<file path="src/rtl/ex_alu_sched.sv">
// Two-port round-robin scheduler in front of a shared integer ALU stage-1 datapath.
// The combinational ALU result is captured into one output register tagged with source port and issue tag.
module ex_alu_sched #(
  parameter int TAG_W = 5
) (
  input  logic             clk,
  input  logic             rst_n,
  input  logic             p0_valid,
  output logic             p0_ready,
  input  logic [63:0]      p0_in1,
  input  logic [63:0]      p0_in2,
  input  logic [2:0]       p0_unit,
  input  logic [1:0]       p0_op,
  input  logic [TAG_W-1:0] p0_tag,
  input  logic             p1_valid,
  output logic             p1_ready,
  input  logic [63:0]      p1_in1,
  input  logic [63:0]      p1_in2,
  input  logic [2:0]       p1_unit,
  input  logic [1:0]       p1_op,
  input  logic [TAG_W-1:0] p1_tag,
  output logic             alu_enable,
  output logic [63:0]      alu_in1,
  output logic [63:0]      alu_in2,
  output logic [2:0]       alu_unit,
  output logic [1:0]       alu_op,
  input  logic [63:0]      alu_out,
  output logic             res_valid,
  input  logic             res_ready,
  output logic [63:0]      res_data,
  output logic             res_src,
  output logic [TAG_W-1:0] res_tag
);

  logic             last_grant_r;
  logic             res_valid_r;
  logic [63:0]      res_data_r;
  logic             res_src_r;
  logic [TAG_W-1:0] res_tag_r;

  logic             can_accept_s;
  logic             grant0_s;
  logic             grant1_s;
  logic             accept0_s;
  logic             accept1_s;

  // Gating with rst_n keeps both ports stalled while reset is held.
  assign can_accept_s = rst_n & (~res_valid_r | res_ready);

  // Round-robin arbitration: on contention the port that did not win last time goes.
  always_comb begin
    grant0_s = 1'b0;
    grant1_s = 1'b0;
    if (can_accept_s) begin
      if (p0_valid && p1_valid) begin
        if (last_grant_r) begin
          grant0_s = 1'b1;
        end else begin
          grant1_s = 1'b1;
        end
      end else if (p0_valid) begin
        grant0_s = 1'b1;
      end else if (p1_valid) begin
        grant1_s = 1'b1;
      end else begin
        grant0_s = 1'b0;
        grant1_s = 1'b0;
      end
    end else begin
      grant0_s = 1'b0;
      grant1_s = 1'b0;
    end
  end

  assign p0_ready  = grant0_s;
  assign p1_ready  = grant1_s;
  assign accept0_s = p0_valid & grant0_s;
  assign accept1_s = p1_valid & grant1_s;

  // ALU operand mux: the granted port's fields, otherwise all zero.
  always_comb begin
    alu_enable = 1'b0;
    alu_in1    = 64'd0;
    alu_in2    = 64'd0;
    alu_unit   = 3'd0;
    alu_op     = 2'd0;
    if (grant0_s) begin
      alu_enable = 1'b1;
      alu_in1    = p0_in1;
      alu_in2    = p0_in2;
      alu_unit   = p0_unit;
      alu_op     = p0_op;
    end else if (grant1_s) begin
      alu_enable = 1'b1;
      alu_in1    = p1_in1;
      alu_in2    = p1_in2;
      alu_unit   = p1_unit;
      alu_op     = p1_op;
    end else begin
      alu_enable = 1'b0;
    end
  end

  // Result register and priority state; data fields only change on an accept.
  always_ff @(posedge clk or negedge rst_n) begin
    if (!rst_n) begin
      last_grant_r <= 1'b1;
      res_valid_r  <= 1'b0;
      res_data_r   <= 64'd0;
      res_src_r    <= 1'b0;
      res_tag_r    <= '0;
    end else if (accept0_s) begin
      last_grant_r <= 1'b0;
      res_valid_r  <= 1'b1;
      res_data_r   <= alu_out;
      res_src_r    <= 1'b0;
      res_tag_r    <= p0_tag;
    end else if (accept1_s) begin
      last_grant_r <= 1'b1;
      res_valid_r  <= 1'b1;
      res_data_r   <= alu_out;
      res_src_r    <= 1'b1;
      res_tag_r    <= p1_tag;
    end else if (res_ready) begin
      res_valid_r  <= 1'b0;
    end else begin
      res_valid_r  <= res_valid_r;
    end
  end

  assign res_valid = res_valid_r;
  assign res_data  = res_data_r;
  assign res_src   = res_src_r;
  assign res_tag   = res_tag_r;

endmodule

</file>
<file path="config.mk">
export PLATFORM = ihp-sg13g2
export DESIGN_NAME = ex_alu_sched
export DESIGN_NICKNAME = d
export VERILOG_FILES = /design/src/rtl/ex_alu_sched.sv
export SDC_FILE = /design/constraint.sdc
export NUM_CORES = 1
export LEC_CHECK = 0
export ABC_AREA = 1
export ABC_CLOCK_PERIOD_IN_PS = 1200
export BUFFER_PORTS_ARGS = -buffer_cell sg13g2_buf_2
export CORE_MARGIN = 20
export CORE_UTILIZATION = 39
export CTS_CLUSTER_SIZE = 7
export DETAILED_ROUTE_END_ITERATION = 7
export GPL_ROUTABILITY_DRIVEN = 0
export PLACE_DENSITY = 0.83
export SETUP_SLACK_MARGIN = 0.3
export SLEW_MARGIN = 20
export SYNTH_ARGS = -nofsm -noshare
export SYNTH_HDL_FRONTEND = slang
export SYNTH_SLANG_ARGS = --single-unit
</file>
<file path="constraint.sdc">
create_clock -name clk -period 1.2 [get_ports clk]
set_input_delay 0.06 -clock clk [delete_from_list [all_inputs] [get_ports clk]]
set_output_delay 0.06 -clock clk [all_outputs]
set_load 0.005 [all_outputs]
</file>
==> results_dict.tcl, run 1 <==
set metrics [dict create \
    ys_top_cells_by_area "dfrbpq_1, o21ai_1, nand2_1" \
    ys_warn_count 1 \
    hold_class "primary input to register" \
    drt-initial-drc-count 1056 \
    grt_max_degree 17 \
    worst_pin_slew_ns 0.287 \
    num_antenna_cells 0 \
    syn_nets 1102 \
    pwr-share-clk_pct 25.1 \
    grt_usage_pct 18.8 \
    synth_area_um2 8930 \
    std_cell_rows 39 \
    power_leakage_nw 458 \
    ys_ff_latch 72 \
    firstDrtPassIters 5 \
    layout-drive-gt1-share_pct 53.5 \
    path_class "register to register" \
    yosysTopAreaCellShare_pct 39.5 \
    stdcell_count 1507 \
    power_density_nw_per_um2 599 \
    overflow 0 \
    vdd_ir_drop_max_mv 18.5 \
    power.net_switching_mw 3.22 \
    io_buffers 551 \
    tap_cells 0 \
    placedInstanceArea_um2 14100 \
    fin_crit_ns 1.42 \
    yosysSeqAreaShare_pct 39.5 \
    grt_pass1_vias 7883 \
    p_sw_share_pct 27.1 \
    violations "max-fanout violations, negative setup slack" \
    area_growth_pct 122 \
    htreeDepth 4 \
    cts_made_buffers 17 \
    ioPinCount 552 \
    core_um2 22200 \
    drt-wirelength-per-cell_um 40.3 \
    grt_first_pass_wirelength_mm 72.3 \
    final_hold_viol_count 0 \
    route.detailed.drc 0 \
    cts_tree "built" \
    worstPathArrival_ns 1.59 \
    final_nets 1846 \
    synth_top_area_cell "dfrbpq_1" \
    startpoint "res_valid" \
    clock_skew_ns 0.00532 \
    syn_avg_cell_area_um2 11.8 \
    cts_sinks 72 \
    clk_path_buf_depth 2 \
    avgViaCountPerCell 6.20 \
    placed_cells 1362 \
    die_h_um 191 \
    root_buffer "buf_8" \
    cp-end-kind "register" \
    cp_max_fo 3 \
    dieArea_um2 36600 \
    setup_viol_count_final 198 \
    hpwl_mm 38.0 \
    grt_setup_unrepaired "yes" \
    drv_fanout 1 \
    slew_viol_final 0 \
    critPathLaunchType "register" \
    power_frac_comb_pct 37.0 \
    design_area_um2 19800 \
    reg2reg_from "res_valid" \
    worstPathRequired_ns 1.37 \
    finalWorstSetupSlack_ns -0.219 \
    fmax_mhz 704 \
    clock_latency_ns 0.30 \
    start_util_pct 40.2 \
    max-cap-violations 0 \
    dr_total_vias 9336 \
    routed_wl_mm 60.7 \
    status "finished with violations" \
    postRouteAntennaNets 0 \
    synth_cells 757 \
    antenna_found_initial 0 \
    max_slew_margin_pct 88.6 \
    p_seq_share_pct 37.9 \
    p_int_mw 8.66 \
    clk_pin_slew_ns 0.03 \
    die_x_um 191 \
    min_from "p1_tag[4]" \
    yosysUniqueCellTypes 15 \
    fin_crit_sh_pct 118 \
]
[sequential cells by signal, indices dropped and copies added, names as in the netlist]
name / flops
last_grant_r: 1
res_data: 64
res_src: 1
res_tag: 5
res_valid: 1
[worst paths after layout]
kind                           endpoint  slack [ns]  cells past startpoint
max in group asynchronous    res_tag[0]        0.32                      5
hold reg to reg            res_data[32]        0.30                      2
setup / recovery             res_tag[2]       -0.22                     16
hold / removal               res_tag[4]        0.04                      5
min in group asynchronous   res_data[7]        0.10                      2
setup reg to reg             res_tag[2]       -0.22                     16
[synthesized netlist by cell type]
library cell	n
buf_4	7
a21o_1	1
a21oi_1	2
dfrbpq_1	72
buf_1	3
buf_2	20
buf_16	1
inv_2	2
o21ai_1	198
nand3_1	10
a21oi_2	2
nand2_1	218
buf_8	16
nand2_2	2
inv_1	203
[final cells by class]
type / instances / area [um2]
repair buffers: 772 / 10400
fillers: 594 / 2400
multi-input cells: 433 / 3930
inverters: 205 / 1150
flip-flops and latches: 72 / 3530
clock inverters: 8 / 43.5
clock buffers: 17 / 749
[kinds of logic after synthesis]
logic type             after synthesis  synth area share (%)
buffers and inverters              252                  20.7
and+or+nand+nor                    230                  19.0
AOI/OAI and AO/OA                  203                  20.8
DFF                                 72                  39.5
[power groups by stage]
stage	registers (mW)	clock network (mW)	logic (mW)
after floorplan	4.38	0	0.986
after global placement	4.39	0	2.49
after detailed placement	4.40	0	2.55
after CTS	4.40	2.89	3.56
after global routing	4.54	3.08	4.59
final	4.51	2.98	4.40
[through the flow]
stage	utilization (%)	power, mW	setup slack (ns)	TNS, ns	hold WS, ns
finish	89.2	11.9	-0.219	-25.12	0.0397
global route	89.2	12.2	-0.290	-38.54	0.0440
CTS	82.9	10.8	-0.124	-10.74	0.0134
detailed placement	63.7	6.95	-0.138	-1.77	0.226
global placement	63.6	6.88	0.0991	0	0.224
floorplan	-	5.36	0.285	0	0.157
[routing by layer]
metal / vias up / track usage (%) / wire (um)
Metal1: 3822 / - / -
Metal4: 34 / 2.96 / 10200
Metal5: - / 0.547 / 455
Metal2: 4454 / 50.6 / 27800
Metal3: 1026 / 24.5 / 22200
[critical path, stage by stage (launching register included)]
cell      delay, ns
dfrbpq_2       0.19
a21oi_2        0.09
buf_1          0.09
buf_1          0.07
buf_2          0.08
buf_8          0.07
buf_8          0.07
buf_8          0.06
buf_8          0.06
buf_8          0.06
buf_8          0.06
buf_8          0.06
buf_8          0.06
nand3_1        0.07
nand2_1        0.08
nand2_2        0.08
nand2_2        0.05
[repair_timing]
action	CTS	global route
hold buffers	65	0
resized for setup	251	133
gates cloned	0	0
pin swaps	23	26
setup endpoints to repair	207	216
endpoints found under the hold margin	65	0
setup buffers	33	22
[placed cells by master, fill, tap and decap left out, drive strengths merged]
cell type | synthesis | routed
a21oi | 4 | 4
dlygate4sd3 | 0 | 65
nand2 | 220 | 220
dfrbpq | 72 | 72
buf | 47 | 724
o21ai | 198 | 198
nand3 | 10 | 10
inv | 205 | 213
a21o | 1 | 1
No activity file was read; power rests on OpenSTA's default activity.
==> run 2, diff against run 1 <==
CELL_PAD_IN_SITES_DETAIL_PLACEMENT = 0   (was not set)
CELL_PAD_IN_SITES_GLOBAL_PLACEMENT = 1   (was not set)
CORE_UTILIZATION = 26   (was 39)
PLACE_DENSITY = not set   (was 0.83)
PLACE_DENSITY_LB_ADDON = 0.1   (was not set)
SETUP_SLACK_MARGIN = not set   (was 0.3)
==> results_dict.tcl, run 2 (same netlist as run 1, synthesis figures left out) <==
set metrics [dict create \
    status "finished with violations" \
    violations "max-fanout violations, negative setup slack" \
    tap_cells 0 \
    avgViaCountPerCell 4.80 \
    routed_wl_mm 45.2 \
    cts_made_buffers 17 \
    clk_path_buf_depth 2 \
    clock_skew_ns 0.00969 \
    grt_first_pass_wirelength_mm 59.5 \
    power_leakage_nw 1100 \
    route.detailed.drc 0 \
    vdd_ir_drop_max_mv 8.78 \
    fmax_mhz 774 \
    max_stage_delay_ns 0.19 \
    use_metal2_pct 26.2 \
    htreeDepth 4 \
    die_x_um 225 \
    fin_crit_sh_pct 108 \
    power_density_nw_per_um2 574 \
    worst_pin_slew_ns 0.259 \
    fin_util_pct 57.4 \
    drt-wirelength-per-cell_um 30.2 \
    fin_crit_ns 1.29 \
    root_buffer "buf_8" \
    slew_viol_final 0 \
    slowest_stage "dfrbpq_2" \
    cts_sinks 72 \
    worstPathArrival_ns 1.23 \
    final_hold_viol_count 0 \
    clk_pin_slew_ns 0.03 \
    grt_usage_pct 10.9 \
    dieArea_um2 50700 \
    firstDrtPassIters 4 \
    cp_max_fo 8 \
    finalWorstSetupSlack_ns -0.0925 \
    start_util_pct 26.6 \
    dr_total_vias 7175 \
    area_growth_pct 116 \
    ioPinCount 552 \
    whs_ns 0.0265 \
    design_area_um2 19300 \
    std_cell_rows 48 \
    grt_use_metal3_pct 17.9 \
    path_cells "a21oi_2 > nand2_2 > buf_8 > buf_2 > buf_8 > o21ai_1 > buf_2" \
    max_slew_margin_pct 89.7 \
    cp-end-kind "primary output" \
    grt_max_degree 17 \
    seq_area_um2 3530 \
    drv_fanout 1 \
    cts_tree "built" \
    core_um2 33500 \
    setup_viol_count_final 131 \
    grt_setup_unrepaired "yes" \
    num_antenna_cells 0 \
    clock_latency_ns 0.29 \
    io_buffers 551 \
    critPathLaunchType "register" \
    worstPathRequired_ns 1.14 \
    hpwl_mm 37.9 \
    mostFrequentLayoutCells "buf_2, inv_1, o21ai_1, nand2_1, nand2_2" \
    max-cap-violations 0 \
    postRouteAntennaNets 0 \
    die_h_um 225 \
    hold_class "primary input to register" \
    largest_reg_flops 64 \
    grt_use_metal4_pct 0.250 \
    path_class "register to primary output" \
    overflow 0 \
    busiest_layer "Metal2" \
    grt_pass1_vias 7093 \
    placedInstanceArea_um2 14300 \
    antenna_found_initial 0 \
    multiInputGateArea_um2 3900 \
    final_common_cell "buf_2" \
    final_nets 1835 \
    drt-initial-drc-count 323 \
    layout-drive-gt1-share_pct 51.8 \
    num-fill-cells 1913 \
]
-- run 2: cell types whose count changed in the layout (fill, tap and decap cells not counted), moves of 2 or more --
| cell | before | now |
|---|---|---|
| nand2_2 | 103 | 98 |
| nand2_1 | 117 | 122 |
| buf_16 | 79 | 74 |
| buf_8 | 50 | 35 |
| inv_2 | 3 | 1 |
| buf_1 | 31 | 42 |
| inv_1 | 209 | 211 |
| buf_2 | 563 | 561 |
-- run 2: worst max-delay path, delay by kind of cell, from the launching register on --
kind	cells	cell delay, ns
simple gates	1	0.11
buf+inv	4	0.40
flops	1	0.19
compound gates	2	0.23
-- run 2: cell type report --
class	count	share of cell area, %
Clock buffer	17	3.89
Clock inverter	8	0.226
Inverter	205	5.83
Multi-Input combinational cell	433	20.3
Sequential cell	72	18.3
Timing Repair Buffer	761	51.4
-- run 2: report_power, final --
group | internal, mW | total [mW] | switching (mW)
clock | 2.01 | 2.86 | 0.845
sequential | 4.15 | 4.37 | 0.224
combinational | 2.29 | 3.83 | 1.54
-- run 2: worst paths after layout --
path	cells after the start	endpoint	slack [ns]	from
worst min register to register	2	res_data[2]	0.29	res_data[2]
max in group asynchronous	5	res_data[31]	0.38	rst_n
worst max-delay path	7	alu_in1[44]	-0.09	res_valid
min in group asynchronous	2	res_data[6]	0.17	rst_n
worst max register to register	10	res_data[38]	-0.02	res_valid
worst min-delay path	5	res_tag[0]	0.03	p1_tag[0]
-- run 2: timing repair --
item                                    CTS  global route
pin swaps                                18            27
setup buffers                            14            29
hold buffers                             65             0
gates resized for setup                 127           198
endpoints found under the hold margin    65             0
endpoints found under the setup margin  142           193
-- run 2: per-stage QoR --
step	power, mW	TNS [ns]	std cells	setup WS, ns
6_report	11.1	-6.17	1496	-0.0925
5_1_grt	11.6	-27.37	1496	-0.234
4_1_cts	10.3	-7.02	1470	-0.0938
3_5_place_dp	7.00	-0.343	1368	-0.0824
3_3_place_gp	7.00	0	1366	0.0389
2_1_floorplan	5.36	0	757	0.264
-- run 2: layer usage --
layer	routed length, um	share of wire [%]
Metal2	23800	53
Metal3	20400	45
Metal4	1100	2.4
Metal5	0	0
==> run 3, diff against run 2 <==
CTS_CLUSTER_SIZE = 5   (was 7)
SETUP_SLACK_MARGIN = 0.2   (was not set)
==> results_dict.tcl, run 3 (same netlist as run 1, synthesis figures left out) <==
set metrics [dict create \
    status "finished with violations" \
    violations "max-fanout violations, negative setup slack" \
    fin_crit_ns 1.31 \
    max_stage_delay_ns 0.19 \
    pre_cts_ws_ns -0.0824 \
    die_h_um 225 \
    power_leakage_nw 1100 \
    power_density_nw_per_um2 576 \
    cp-end-kind "primary output" \
    drv_fanout 1 \
    placed_cells 1368 \
    io_buffers 551 \
    placedInstanceArea_um2 14300 \
    clk_path_buf_depth 2 \
    worstPathArrival_ns 1.25 \
    core_um2 33500 \
    slowest_stage "dfrbpq_2" \
    cts_made_buffers 17 \
    std_cell_rows 48 \
    grt_first_pass_wirelength_mm 60.5 \
    cts_sinks 72 \
    root_buffer "buf_8" \
    fin_crit_sh_pct 109 \
    critPathLaunchType "register" \
    grt_usage_pct 11.0 \
    avgViaCountPerCell 4.80 \
    worstPathRequired_ns 1.14 \
    start_util_pct 26.6 \
    stdcell_count 1499 \
    antenna_found_initial 0 \
    final_common_cell "buf_2" \
    design_area_um2 19300 \
    routed_wl_mm 45.1 \
    max-cap-violations 0 \
    setup_viol_count_final 184 \
    cp_max_fo 8 \
    overflow 0 \
    num_antenna_cells 0 \
    slew_viol_final 0 \
    vdd_ir_drop_max_mv 8.93 \
    finalWorstSetupSlack_ns -0.110 \
    clk_pin_slew_ns 0.03 \
    final_hold_viol_count 0 \
    htreeDepth 4 \
    dr_total_vias 7197 \
    fmax_mhz 764 \
    dieArea_um2 50700 \
    mostFrequentLayoutCells "buf_2, inv_1, o21ai_1, nand2_1, nand2_2" \
    cts_tree "built" \
    hold_class "primary input to register" \
    route.detailed.drc 0 \
    worst-path-buf-inv 4 \
    final_nets 1838 \
    path_cells "a21oi_2 > nand2_2 > buf_8 > buf_16 > buf_16 > o21ai_1 > buf_2" \
    firstDrtPassIters 4 \
    path_class "register to primary output" \
    area_growth_pct 116 \
    postRouteAntennaNets 0 \
    tns_ns -10.40 \
    drt-initial-drc-count 265 \
    cpMostUsedCell "buf_16" \
    tap_cells 0 \
    ioPinCount 552 \
    grt_setup_unrepaired "yes" \
    grt_max_degree 17 \
    grt_pass1_vias 7172 \
    path_delay_family "buffers and inverters" \
    worst_pin_slew_ns 0.258 \
    layout-drive-gt1-share_pct 51.6 \
    max_slew_margin_pct 89.7 \
    largest_reg_flops 64 \
    hpwl_mm 37.9 \
    clock_latency_ns 0.29 \
    die_x_um 225 \
    clock_skew_ns 0.00284 \
    drt-wirelength-per-cell_um 30.1 \
]
run 3: final cells by class:
class,count,area [um2]
multi-input combinational,433,3890
inverter,205,1130
fill,1915,14200
timing repair buffer,764,9970
sequential,72,3530
clock inverter,8,43.5
clock buffer,17,749
run 3: timing repair:
action,in CTS,in global routing
resized for setup,213,114
pin swaps,25,27
hold buffers,65,1
endpoints found under the hold margin,65,1
setup buffers,25,15
setup endpoints to repair,205,207
run 3: worst register-to-register path, delay by kind of cell, from the launching register on:
kind            cells  stage delay [ns]
buf+inv             9             0.62
flops               1             0.19
simple gates        5             0.25
compound gates      1             0.14
run 3: metrics by stage:
step,hold slack (ns),utilization [%],total power [mW]
2_1_floorplan,0.157,-,5.36
3_3_place_gp,0.224,42.5,7.00
3_5_place_dp,0.229,42.5,7.00
4_1_cts,0.00559,54.1,10.8
5_1_grt,0.0126,57.6,11.6
6_report,0.0257,57.6,11.1
run 3: final timing paths:
kind                              from            to  slack (ns)  depth (start not counted)
setup / recovery             res_valid   alu_in2[21]       -0.11                          7
min in group asynchronous        rst_n   res_data[6]        0.17                          2
max in group asynchronous        rst_n  res_data[30]        0.36                          5
hold / removal               p1_tag[1]    res_tag[1]        0.03                          5
setup reg to reg             res_valid    res_tag[0]       -0.10                         15
hold reg to reg            res_data[2]   res_data[2]        0.29                          2
run 3: routing by layer:
metal / routed length, um / share of wire (%) / track usage, %
Metal4: 1000 / 2.2 / 0.250
Metal5: 1 / 0.0022 / 0
Metal2: 23800 / 53 / 26.8
Metal3: 20300 / 45 / 18.0
run 3: power breakdown:
| part | internal (mW) | total [mW] | switching (mW) |
|---|---|---|---|
| logic | 2.34 | 3.89 | 1.55 |
| registers | 4.15 | 4.38 | 0.226 |
| clock network | 2.01 | 2.86 | 0.849 |
